## src/rtl/alu_cmd_issue.sv

```systemverilog
// Command-issue stage for the combinational ALU: reads operands from a small register file,
// drives registered ALU inputs, writes back the result and returns it on a valid/ready port.
module alu_cmd_issue #(
    parameter  int WIDTH = 6,
    parameter  int NREG  = 4,
    localparam int AW    = $clog2(NREG)
) (
    input  logic             clk,
    input  logic             rst,
    input  logic             i_cmd_valid,
    output logic             o_cmd_ready,
    input  logic [3:0]       i_cmd_ctrl,
    input  logic             i_cmd_ldi,
    input  logic [AW-1:0]    i_cmd_rd,
    input  logic [AW-1:0]    i_cmd_rs1,
    input  logic [AW-1:0]    i_cmd_rs2,
    input  logic [WIDTH-1:0] i_cmd_imm,
    output logic [3:0]       o_alu_ctrl,
    output logic [WIDTH-1:0] o_alu_a,
    output logic [WIDTH-1:0] o_alu_b,
    input  logic [WIDTH-1:0] i_alu_y,
    input  logic             i_alu_carry,
    input  logic             i_alu_zero,
    output logic             o_rsp_valid,
    input  logic             i_rsp_ready,
    output logic [WIDTH-1:0] o_rsp_data,
    output logic             o_rsp_carry,
    output logic             o_rsp_zero,
    output logic [AW-1:0]    o_rsp_rd
);

    // state  | meaning
    // S_IDLE | waiting for a command, cmd_ready high
    // S_EXEC | ALU evaluating registered operands, result captured at end of cycle
    // S_RESP | response held until rsp_ready; may accept next command in the same cycle
    typedef enum logic [1:0] {S_IDLE, S_EXEC, S_RESP} state_t;

    state_t           r_state;
    logic             r_ldi;
    logic [WIDTH-1:0] r_imm;
    logic [AW-1:0]    r_rd;
    logic [WIDTH-1:0] r_regs [NREG];

    logic             w_accept;
    logic [WIDTH-1:0] w_result;
    logic             w_carry;
    logic             w_zero;

    assign o_cmd_ready = (r_state == S_IDLE) | ((r_state == S_RESP) & i_rsp_ready);
    assign w_accept    = i_cmd_valid & o_cmd_ready;

    // LDI bypasses the ALU entirely; its flags come from the immediate.
    assign w_result = r_ldi ? r_imm : i_alu_y;
    assign w_carry  = r_ldi ? 1'b0 : i_alu_carry;
    assign w_zero   = r_ldi ? (r_imm == '0) : i_alu_zero;

    always_ff @(posedge clk or posedge rst) begin
        if (rst) begin
            r_state     <= S_IDLE;
            r_ldi       <= 1'b0;
            r_imm       <= '0;
            r_rd        <= '0;
            o_alu_ctrl  <= '0;
            o_alu_a     <= '0;
            o_alu_b     <= '0;
            o_rsp_valid <= 1'b0;
            o_rsp_data  <= '0;
            o_rsp_carry <= 1'b0;
            o_rsp_zero  <= 1'b0;
            o_rsp_rd    <= '0;
            for (int i = 0; i < NREG; i++) begin
                r_regs[i] <= '0;
            end
        end else begin
            // Operands are read here; the previous write-back already landed one edge earlier.
            if (w_accept) begin
                o_alu_ctrl <= i_cmd_ctrl;
                o_alu_a    <= r_regs[i_cmd_rs1];
                o_alu_b    <= r_regs[i_cmd_rs2];
                r_ldi      <= i_cmd_ldi;
                r_imm      <= i_cmd_imm;
                r_rd       <= i_cmd_rd;
            end

            case (r_state)
                S_IDLE: begin
                    if (w_accept) begin
                        r_state <= S_EXEC;
                    end
                end
                S_EXEC: begin
                    r_regs[r_rd] <= w_result;
                    o_rsp_data   <= w_result;
                    o_rsp_carry  <= w_carry;
                    o_rsp_zero   <= w_zero;
                    o_rsp_rd     <= r_rd;
                    o_rsp_valid  <= 1'b1;
                    r_state      <= S_RESP;
                end
                S_RESP: begin
                    if (i_rsp_ready) begin
                        o_rsp_valid <= 1'b0;
                        r_state     <= w_accept ? S_EXEC : S_IDLE;
                    end
                end
                default: begin
                    r_state <= S_IDLE;
                end
            endcase
        end
    end

endmodule

```

## config.mk

```make
export PLATFORM = asap7
export DESIGN_NAME = alu_cmd_issue
export DESIGN_NICKNAME = d
export VERILOG_FILES = /design/src/rtl/alu_cmd_issue.sv
export SDC_FILE = /design/constraint.sdc
export NUM_CORES = 1
export LEC_CHECK = 0
export ABC_AREA = 1
export BUFFER_PORTS_ARGS = -buffer_cell BUFx2_ASAP7_75t_R
export CORE_AREA = 2.5 2.5 13.6 13.8
export CORNER = TC
export CTS_CLUSTER_DIAMETER = 40
export DETAILED_ROUTE_END_ITERATION = 8
export DIE_AREA = 0 0 16.1 16.3
export GPL_TIMING_DRIVEN = 0
export PLACE_DENSITY = 0.62
export SLEW_MARGIN = 25
export SYNTH_ARGS = -nofsm -noshare
export SYNTH_HDL_FRONTEND = slang
export SYNTH_SLANG_ARGS = --single-unit
```

## constraint.sdc

```tcl
# times in ps, capacitances in fF
create_clock -name clk -period 290 [get_ports clk]
set_input_delay 14.5 -clock clk [delete_from_list [all_inputs] [get_ports clk]]
set_output_delay 14.5 -clock clk [all_outputs]
set_load 1 [all_outputs]
```

==> reports/results.ini, run 1 <==
[die]
ios=57
die_h_um=16.30
die_area_um2=262.4
die_w_um=16.10
core-area_um2=121.9
initial_core_util_pct=43.84
rows=41

[yosys]
synth_area_um2=53.47
synth_compound_area_share_pct=27.52
synthAdderAreaFrac_pct=0
synth_comb_area_leader=compound AO/OA/AOI/OAI gates
synthSimpleGateAreaFrac_pct=17.83
synthXorXnorAreaFrac_pct=0
synth_cell_types=20
yosysWarningCount=1
synth_cells=402
syn_avg_cell_area_um2=0.1330
synth-seq-area-share_pct=43.96
ys_seq_elements=62

[sta]
finalSetupViolations=0
holdWs_ps=2.591
grt_setup_unrepaired=no
post-route-period-util_pct=94.02
fin_skew_ps=4.618
fin_crit_ps=272.7
max-slew-margin-rel_pct=76.43
tightest_slew_ps=75.42
slew_violations=0
setup_tns_ps=0
fin_ws_ps=17.33
fmax_ghz=3.667
hold_violations=0

[clock_network]
htree_num_levels=3
cts_made_buffers=9
clockBufferDepth=2
cts_root_buf=BUFx4
clkSinkCount=62
path_clk_slew_ps=22
worstSkewPairLatency_ps=62
cts_tree=built

[critical_path]
cpLargestDelayFamily=buffers and inverters
rr_worst_depth=6
crit_path_start_kind=flop
path_buf_inv=3
crit_path_max_incr_delay_ps=77
path_max_fanout=10
ff2ff_setup_slack_ps=39
reg2reg_to=r_regs[10]$_DFFE_PP0P_
cp_data_arrival_time_ps=258
cp_cell_sequence=INVx3 > NOR2x2 > BUFx2 > BUFx2
cp_slowest_cell=DFFASRHQNx1
reg2reg_from=r_state[1]$_DFFE_PP0P_
cpMostUsedCell=BUFx2
crit_path_end_kind=output pin
cp.required_ps=276
path_class=flop to output pin

[finish]
final_common_cell=BUFx2
finalNetCount=603
drive_gt1_share_pct=28.20
num_antenna_cells=0
multi_input_area_um2=24.25
fillerInstances=690
design_area_um2=68.19
seqCellArea_um2=23.50
final_cell_mix=111 x BUFx2, 77 x INVx1, 75 x OAI21x1, 62 x DFFASRHQNx1, 62 x TIEHIx1
syn_to_final_growth_pct=27.54

[power_and_ir_drop]
power_w=0.001205
power_density_nw_per_um2=17670
p_leak_nw=42.26
max-vdd-ir-drop_uv=7675

[detailed_routing]
drc=0
first_pass_iters=4
wire_per_inst_um=1.645
wirelength_um=1086
drtIter0Drc=72
vias=3703
final_antenna_net_count=0
viasPerCell=5.611

[place]
place_congestion=0.5453
dp_hpwl_um=859.7
dp_worst_setup_slack_ps=29.29
numPortBuffers=53
dpl_cell_area_um2=63.06

[grt]
grt_max_degree=29
gr-usage-m4_pct=2.458
grt_overflow=0
grt_pass1_wl_um=1800
grtUsagem2_pct=10.64
grt_pass1_vias=3508
m3_usage_pct=10.47
grtUsageTotal_pct=5.227
busiest_layer=M2

[worst_hold_path]
hold_path_class=input port to async pin

[run_status]
outcome=completed

[job]
maxCapViolations=0

[cells in the mapped netlist]
master / count / area share, %
OAI21x1: 75 / 16
OA21x2: 1 / 0.19
AND2x2: 12 / 2.0
BUFx2: 15 / 2.0
OR3x1: 3 / 0.49
NOR2x2: 3 / 0.82
BUFx6f: 1 / 0.27
INVx1: 78 / 6.4
INVx2: 2 / 0.22
AO21x1: 7 / 1.1
AOI21x1: 45 / 9.8
NAND2x2: 3 / 0.82
DFFASRHQNx1: 62 / 44
NOR2x1: 38 / 6.2
INVx3: 2 / 0.27
BUFx3: 6 / 0.98
TIEHIx1: 1 / 0.082
AND3x1: 2 / 0.33
NAND2x1: 44 / 7.2
BUFx4f: 2 / 0.44
[final cells by class]
type | instances | share of cell area, %
Timing Repair Buffer | 100 | 11.46
Sequential cell | 62 | 34.47
Multi-Input combinational cell | 233 | 35.56
Tap cell | 82 | 3.507
Inverter | 82 | 5.431
Clock inverter | 2 | 0.2138
Buffer | 24 | 2.929
Clock buffer | 13 | 2.459
Tie cell | 62 | 3.977
[per-stage QoR]
| step | cells | util (%) |
|---|---|---|
| after floorplan | 463 | - |
| after global placement | 598 | 51.16 |
| after detailed placement | 600 | 51.71 |
| after CTS | 657 | 55.72 |
| after global routing | 660 | 55.92 |
| final | 660 | 55.92 |
[flip-flops by register name, indices dropped and copies added (netlist names), 4 cells and up]
signal / flops
r_imm: 6
o_rsp_data: 6
o_alu_ctrl: 4
r_regs: 24
o_alu_a: 6
o_alu_b: 6
[how the worst max path moves through the flow]
stage | startpoint | end | slack [ps] | cells after the start
final | r_state[0]$_DFFE_PP0P_ | o_cmd_ready | 17 | 4
after global placement | r_state[1]$_DFFE_PP0P_ | r_regs[6]$_DFFE_PP0P_ | 31 | 6
after CTS | r_state[0]$_DFFE_PP0P_ | o_cmd_ready | 3 | 4
after detailed placement | r_state[0]$_DFFE_PP0P_ | r_imm[3]$_DFFE_PP0P_ | 29 | 6
after floorplan | r_state[1]$_DFFE_PP0P_ | r_regs[10]$_DFFE_PP0P_ | 47 | 6
after global routing | r_state[1]$_DFFE_PP0P_ | o_cmd_ready | 5 | 4
[timing repair]
| item | 4_1_cts | 5_1_grt |
|---|---|---|
| hold endpoints to repair | 58 | 1 |
| endpoints found under the setup margin | 0 | 1 |
| setup buffers | 0 | 2 |
| hold buffers | 42 | 1 |
| resized for setup | 0 | 0 |
[worst register-to-register path: stages, from the launching register on]
cell and delay (ps):
DFFASRHQNx1 76, INVx1 29, NOR2x2 32, NAND2x2 28
BUFx3 37, OAI21x1 19, OAI21x1 10
[power breakdown]
group          internal [W]  leakage [nW]  switching [W]
Sequential         0.000397          11.1      0.0000438
Clock              0.000110          2.32      0.0000926
Combinational      0.000214          28.9       0.000348
[cell families after synthesis]
kind of cell	Yosys count
AO/OA/AOI/OAI	128
buffers and inverters	106
flip-flops	62
other	1
AND/OR/NAND/NOR	105
[layer usage]
metal  vias to the layer above  routed length (um)  share of wire (%)
M7                           -                   0                  0
M6                           0                   0                  0
M5                           0                  49                4.5
M4                          33                 106                9.8
M3                         155                 533                 49
M2                        1999                 396                 36
M1                        1516                   -                  -
(Power assumes the default switching activity.)
==> inputs of run 2 (changes only) <==
--- a/config.mk
+++ b/config.mk
@@ -7,13 +7,13 @@
 export LEC_CHECK = 0
 export ABC_AREA = 1
 export BUFFER_PORTS_ARGS = -buffer_cell BUFx2_ASAP7_75t_R
-export CORE_AREA = 2.5 2.5 13.6 13.8
+export CORE_AREA = 2.5 2.5 12.8 13
 export CORNER = TC
 export CTS_CLUSTER_DIAMETER = 40
 export DETAILED_ROUTE_END_ITERATION = 8
-export DIE_AREA = 0 0 16.1 16.3
+export DIE_AREA = 0 0 15.3 15.5
 export GPL_TIMING_DRIVEN = 0
-export PLACE_DENSITY = 0.62
+export PLACE_DENSITY = 0.73
 export SLEW_MARGIN = 25
 export SYNTH_ARGS = -nofsm -noshare
 export SYNTH_HDL_FRONTEND = slang
==> constraint.sdc (replaced) <==
# times in ps, capacitances in fF
create_clock -name clk -period 240 [get_ports clk]
set_input_delay 12 -clock clk [delete_from_list [all_inputs] [get_ports clk]]
set_output_delay 12 -clock clk [all_outputs]
set_load 1 [all_outputs]
==> run 2 against run 1 <==
Against the previous run: register-to-register slack worse by 33 ps; via count rose by 7.6%; clock power increased by 3%; first-iteration DRC count increased by 46%; sequential share of layout area decreased by 1.3 points; utilization rose by 11 points; critical path depth is 3 higher; combinational power is 29% higher; clock skew grew 2.2 ps; critical path type is now flop to flop; highest routed layer unchanged.
==> reports/results.ini, run 2 (same netlist as run 1, synthesis figures left out) <==
[run_status]
outcome=completed

[sta]
tightest_slew_ps=122.7  ; +47.26 ps
setup_tns_ps=0  ; unchanged
finalSetupViolations=0  ; unchanged
slew_violations=0  ; unchanged
fmax_ghz=4.272
grt_setup_unrepaired=yes
hold_violations=0  ; unchanged
fin_skew_ps=6.822  ; +2.204 ps
fin_crit_ps=234.1
fin_ws_ps=5.942  ; -11.39 ps
post-route-period-util_pct=97.52
max-slew-margin-rel_pct=61.66  ; -15 points

[detailed_routing]
final_antenna_net_count=0  ; unchanged
drc=0  ; unchanged
m3_length_um=593  ; +11%
wl_m2_um=412  ; +4.0%
viasPerCell=5.782  ; +3.1%
drtIter0Drc=105  ; +46%
wl_m4_um=119  ; +12%
wire_per_inst_um=1.692  ; +2.8%
first_pass_iters=4  ; unchanged
vias=3984  ; +7.6%
wirelength_um=1166  ; +7.4%

[die]
die_h_um=15.50  ; -4.9%
ios=57  ; unchanged
initial_core_util_pct=50.79  ; +6.9 points
die_w_um=15.30  ; -5.0%
die_area_um2=237.2  ; -9.6%
core-area_um2=105.3  ; -14%
rows=38  ; -7.3%

[place]
dp_hpwl_um=836  ; -2.8%
place_congestion=0.5385  ; -1.2%
dpl_cell_area_um2=62.58  ; -0.76%
dp_worst_setup_slack_ps=-18.53  ; -47.82 ps
numPortBuffers=53  ; unchanged
dp.cells=593  ; -1.2%

[critical_path]
reg2reg_from=r_state[1]$_DFFE_PP0P_
cp_data_arrival_time_ps=282  ; +23 ps
path_max_fanout=8  ; -2
path_class=flop to flop
cp.required_ps=288  ; +12 ps
crit_start=r_state[1]$_DFFE_PP0P_
ff2ff_setup_slack_ps=6  ; -33 ps
crit_path_end_kind=flop
crit_path_start_kind=flop

[clock_network]
clockBufferDepth=2  ; unchanged
cts_root_buf=BUFx2
worstSkewPairLatency_ps=64  ; +2 ps
cts_tree=built
cts_made_buffers=9  ; unchanged
path_clk_slew_ps=34  ; +11 ps
clkSinkCount=62  ; unchanged
htree_num_levels=3  ; unchanged

[power_and_ir_drop]
max-vdd-ir-drop_uv=9381  ; +22%
p_leak_nw=45.92  ; +8.7%
power_density_nw_per_um2=20720  ; +17%

[grt]
grt_overflow=0  ; unchanged
grt_pass1_vias=3730  ; +6.3%
grt_max_degree=35  ; +21%
grtUsageTotal_pct=6.007  ; +0.78 points
grt_pass1_wl_um=1843  ; +2.4%

[finish]
fin_cells=689  ; +4.4%
final_util_pct=67.34  ; +11 points
finalNetCount=637  ; +5.6%
final_cell_mix=135 x BUFx2, 75 x OAI21x1, 75 x INVx1, 62 x DFFASRHQNx1, 62 x TIEHIx1
num_antenna_cells=0  ; unchanged
drive_gt1_share_pct=33.44  ; +5.2 points
syn_to_final_growth_pct=32.59
largest_register=r_regs
design_area_um2=70.89  ; +4.0%
final_common_cell=BUFx2
largest_reg_flops=24  ; unchanged

[worst_hold_path]
hold_path_class=input port to flop
hp-start=i_cmd_rs2[0]

[job]
maxCapViolations=0  ; unchanged

==> run 2: cell count changes in the layout (fill, tap and decap cells not counted) <==
| cell | change |
|---|---|
| BUFx2 | +24 |
| BUFx8 | -1 |
| NAND2x1 | -4 |
| NOR2x1 | -1 |
| BUFx16f | -1 |
| NAND2x2 | +4 |
| BUFx4f | +1 |
| INVx3 | +2 |
| BUFx4 | -9 |
| BUFx6f | +4 |
| NOR2x2 | +1 |
| BUFx3 | +17 |
| INVx1 | -2 |
==> run 2: routing by layer <==
layer  part of all wire, %  GRT usage [%]
M2                      35          12.12
M7                       0              0
M5                     3.5          2.027
M3                      51          12.15
M4                      10          3.034
M6                       0              0
==> run 2: stage by stage <==
stage / total power (W) / hold WS [ps]
6_report: 0.001469 / 4.491
5_1_grt: 0.001533 / 0.8197
4_1_cts: 0.001447 / 1.821
3_5_place_dp: 0.001214 / 34.44
3_3_place_gp: 0.001202 / 33.93
2_1_floorplan: 0.001078 / 16.30
==> run 2: cell type report <==
type	instances	area (um2)
fill	592	34.38
tie	62	2.712
tap	76	2.216
inverter	82	3.762
clock inverter	2	0.1458
sequential	62	23.50
timing repair buffer	134	10.42
multi-input combinational	233	24.54
buffer	24	2.202
clock buffer	14	1.385
==> run 2: worst max-delay path, stage by stage, from the launching register on <==
cell and delay [ps]:
DFFASRHQNx1 77, NOR2x2 21, NOR2x2 19, NAND2x2 31
BUFx3 27, NAND2x1 10, OAI21x1 9, BUFx2 19
==> run 2: final timing paths <==
kind                                              to  cells after the start
setup / recovery           o_alu_ctrl[2]$_DFFE_PP0P_                      7
hold / removal                o_alu_b[4]$_DFFE_PP0P_                      5
setup reg to reg           o_alu_ctrl[2]$_DFFE_PP0P_                      7
hold reg to reg              o_rsp_carry$_DFFE_PP0P_                      1
max in group asynchronous     r_regs[12]$_DFFE_PP0P_                      6
min in group asynchronous     r_regs[14]$_DFFE_PP0P_                      6
==> run 2: where the power goes <==
part	internal [W]	switching, W	leakage [nW]	total [W]
clock network	0.0000973	0.000113	1.76	0.000210
logic	0.000287	0.000441	33.1	0.000727
registers	0.000478	0.0000541	11.1	0.000532
total	0.000862	0.000607	45.9	0.00147
==> run 2: repair_timing <==
action	in CTS	in global routing
hold buffers	59	0
setup buffers	6	14
cloned	0	1
endpoints found under the hold margin	55	0
gates resized for setup	5	16
setup endpoints to repair	49	39
pin swaps	3	6
==> inputs of run 3 (changes only) <==
==> config.mk (replaced) <==
export PLATFORM = asap7
export DESIGN_NAME = alu_cmd_issue
export DESIGN_NICKNAME = d
export VERILOG_FILES = /design/src/rtl/alu_cmd_issue.sv
export SDC_FILE = /design/constraint.sdc
export NUM_CORES = 1
export LEC_CHECK = 0
export BUFFER_PORTS_ARGS = -buffer_cell BUFx2_ASAP7_75t_R
export CORE_AREA = 2.5 2.5 12.1 12.3
export CORNER = TC
export CTS_CLUSTER_DIAMETER = 40
export DETAILED_ROUTE_END_ITERATION = 8
export DIE_AREA = 0 0 14.6 14.8
export GPL_TIMING_DRIVEN = 0
export PLACE_DENSITY = 0.74
export SLEW_MARGIN = 25
export SYNTH_ARGS = -nofsm -noshare
export SYNTH_HDL_FRONTEND = slang
export SYNTH_SLANG_ARGS = --single-unit
==> run 3 against run 2 <==
Against the previous run: die area fell by 8.9%; power is 8.4% lower; non-clock buffer count is 28 lower; count of clock-buffer cells in the layout unchanged; sequential share of layout area is 5.3 points higher; critical path type unchanged; highest routed layer unchanged.
==> reports/results.ini, run 3 <==
[critical_path]
path_class=flop to flop
cp.required_ps=286  ; about the same
path_max_fanout=10  ; +2
cpLargestDelayFamily=buffers and inverters
cpMostUsedCell=OA21x2
crit_path_end_kind=flop
crit_path_start_kind=flop
path_buf_inv=3  ; +1
cp_cell_sequence=BUFx6f > OA21x2 > NAND2x2 > BUFx4f > NAND2x1 > OA21x2 > BUFx2
cp_data_arrival_time_ps=281  ; about the same
cp_slowest_cell=DFFASRHQNx1
crit_path_max_incr_delay_ps=63  ; -14 ps

[power_and_ir_drop]
seqPwrFrac_pct=43.1  ; +6.9 points
p_sw_w=0.0004408  ; -27%
p_leak_nw=42.25  ; -8.0%
pwr-share-comb_pct=42.4  ; -7.1 points
pwr-share-clk_pct=14.5  ; +0.2 points
internal_power_w=0.0009045  ; +5.0%
power_density_nw_per_um2=22040  ; +6.3%
max-vdd-ir-drop_uv=5683  ; -39%
p_sw_share_pct=32.77  ; -8.6 points

[place]
place_congestion=0.5709  ; +6.0%
dp_hpwl_um=761.6  ; -8.9%
numPortBuffers=54  ; +1.9%
dpl_cell_area_um2=55.39  ; -11%

[die]
rows=35  ; -7.9%
die_h_um=14.80  ; -4.5%
die_area_um2=216.1  ; -8.9%
initial_core_util_pct=51.36  ; +0.58 points
core-area_um2=90.32  ; -14%
die_w_um=14.60  ; -4.6%
ios=57  ; unchanged

[detailed_routing]
wirelength_um=1048  ; -10%
wire_per_inst_um=1.813  ; +7.1%
final_antenna_net_count=0  ; unchanged
viasPerCell=6.213  ; +7.4%
vias=3591  ; -9.9%
drtIter0Drc=65  ; -38%
first_pass_iters=4  ; unchanged
drc=0  ; unchanged

[sta]
hold_violations=0  ; unchanged
post-route-period-util_pct=97.83  ; +0.31 points
tightest_slew_ps=87.85  ; -34.83 ps
fin_skew_ps=5.975  ; -0.8472 ps
setup_tns_ps=0  ; unchanged
finalSetupViolations=0  ; unchanged
fmax_ghz=4.259  ; -0.31%
fin_crit_ps=234.8  ; +0.7362 ps
max-slew-margin-rel_pct=72.55  ; +11 points
grt_setup_unrepaired=yes
slew_violations=0  ; unchanged
holdWs_ps=6.512  ; +2.021 ps

[finish]
syn_to_final_growth_pct=31.58
finalNetCount=534  ; -16%
largest_reg_flops=24  ; unchanged
num_antenna_cells=0  ; unchanged
final_cell_mix=118 x BUFx2, 62 x DFFASRHQNx1, 62 x TIEHIx1, 59 x OA21x2, 55 x NAND2x1
design_area_um2=61.05  ; -14%
largest_register=r_regs
final_common_cell=BUFx2
final_util_pct=67.59  ; +0.25 points
drive_gt1_share_pct=47.05  ; +14 points

[grt]
grt_pass1_wl_um=1634  ; -11%
grt_pass1_vias=3183  ; -15%
grt_max_degree=33  ; -5.7%
grtUsageTotal_pct=5.872  ; -0.14 points
grt_overflow=0  ; unchanged

[yosys]
yosysWarningCount=1  ; unchanged
synth_top_area_share_pct=50.66  ; +6.7 points
ys_async_sr_fraction_pct=100.0  ; unchanged
post-synth-top-count-cell=DFFASRHQNx1
syn_avg_cell_area_um2=0.1441  ; +8.3%
synth_area_um2=46.39  ; -13%
synthTopCellsByCount=62 x DFFASRHQNx1, 59 x OA21x2, 56 x NAND2x1, 47 x INVx1, 24 x OA211x2
synth-seq-area-share_pct=50.66  ; +6.7 points
yosysTopAreaCell=DFFASRHQNx1
synth_cells=322  ; -20%
synth_cell_types=22  ; +10%
ys_seq_elements=62  ; unchanged
synth_area_leaders=DFFASRHQNx1 51%, OA21x2 13%, NAND2x1 11%
ys.flop_type=DFFASRHQNx1

[clock_network]
htree_num_levels=3  ; unchanged
worstSkewPairLatency_ps=62  ; -2 ps
path_clk_slew_ps=31  ; -3 ps
clockBufferDepth=2  ; unchanged
clkSinkCount=62  ; unchanged
cts_tree=built
cts_root_buf=BUFx2
cts_made_buffers=9  ; unchanged

[run_status]
outcome=completed

[worst_hold_path]
hold_path_class=input port to flop

[job]
maxCapViolations=0  ; unchanged

==> run 3: changes by cell type after synthesis, sizes merged, moves of 11 or more <==
cell	before	now
AND2	12	1
OAI21	75	0
OA21	1	59
NOR2	41	6
OA211	0	24
INV	82	48
AOI21	45	0
OR3	3	15
==> run 3: power groups by stage <==
stage               Sequential [W]  Clock, W  Combinational [W]
finish                    0.000580  0.000195           0.000570
global route              0.000588  0.000208           0.000604
CTS                       0.000580  0.000197           0.000568
detailed placement        0.000591         0           0.000548
global placement          0.000590         0           0.000540
floorplan                 0.000580         0           0.000430
==> run 3: per-stage QoR <==
step	cells	total power (W)	worst slack, ps
4_1_cts	564	0.001345	0.2735
5_1_grt	578	0.001400	-3.885
3_5_place_dp	508	0.001139	3.038
2_1_floorplan	383	0.001010	16.88
3_3_place_gp	507	0.001130	5.765
6_report	578	0.001345	5.206
==> run 3: cell type report <==
type                    instances  area (um2)
fillers                       489       29.28
plain buffers                  19       2.100
clock buffers                  14       1.385
multi-input cells             192       18.66
inverters                      48       2.202
flip-flops and latches         62       23.50
well taps                      70       2.041
tie cells                      62       2.712
repair buffers                111       8.442
==> run 3: what timing repair did <==
action	in CTS	in global routing
setup buffers	5	2
cloned	0	0
gates resized for setup	0	2
endpoints found under the setup margin	16	20
hold endpoints to repair	49	20
pin swaps	4	1
hold buffers	37	12
==> run 3: worst reg2reg max path, stage by stage, from the launching register on <==
cell and delay [ps]:
DFFASRHQNx1 63, BUFx6f 24, OA21x2 28, NAND2x2 18, BUFx4f 30, NAND2x1 16
OA21x2 24, BUFx2 17
==> run 3: routing by layer <==
metal  vias to the layer above  wire (um)  GRT usage (%)
M7                           -          0              0
M6                           0          0              0
M5                           0         33          1.870
M4                          42        115          2.507
M3                         206        506          11.35
M2                        1987        392          12.94
M1                        1356          -              -
==> run 3: final timing paths <==
check / cells past startpoint / start / slack [ps] / endpoint
max in group asynchronous: 6 / rst / 144 / r_imm[5]$_DFFE_PP0P_
setup reg to reg: 7 / r_state[0]$_DFFE_PP0P_ / 5 / r_imm[1]$_DFFE_PP0P_
hold / removal: 3 / i_alu_y[1] / 7 / o_rsp_data[1]$_DFFE_PP0P_
setup / recovery: 7 / r_state[0]$_DFFE_PP0P_ / 5 / r_imm[1]$_DFFE_PP0P_
min in group asynchronous: 5 / rst / 15 / o_rsp_rd[1]$_DFFE_PP0P_
hold reg to reg: 1 / o_rsp_valid$_DFFE_PP0P_ / 61 / o_rsp_valid$_DFFE_PP0P_
==> run 3: kinds of logic (layout without fill, tap and decap cells) <==
| family | count (synthesis) | after routing | share of synthesized area [%] |
|---|---|---|---|
| AO/OA/AOI/OAI | 99 | 99 | 22.28 |
| AND/OR/NAND/NOR | 93 | 93 | 17.82 |
| other | 1 | 62 | 0.09428 |
| buffers and inverters | 67 | 192 | 9.145 |
| flip-flops | 62 | 62 | 50.66 |
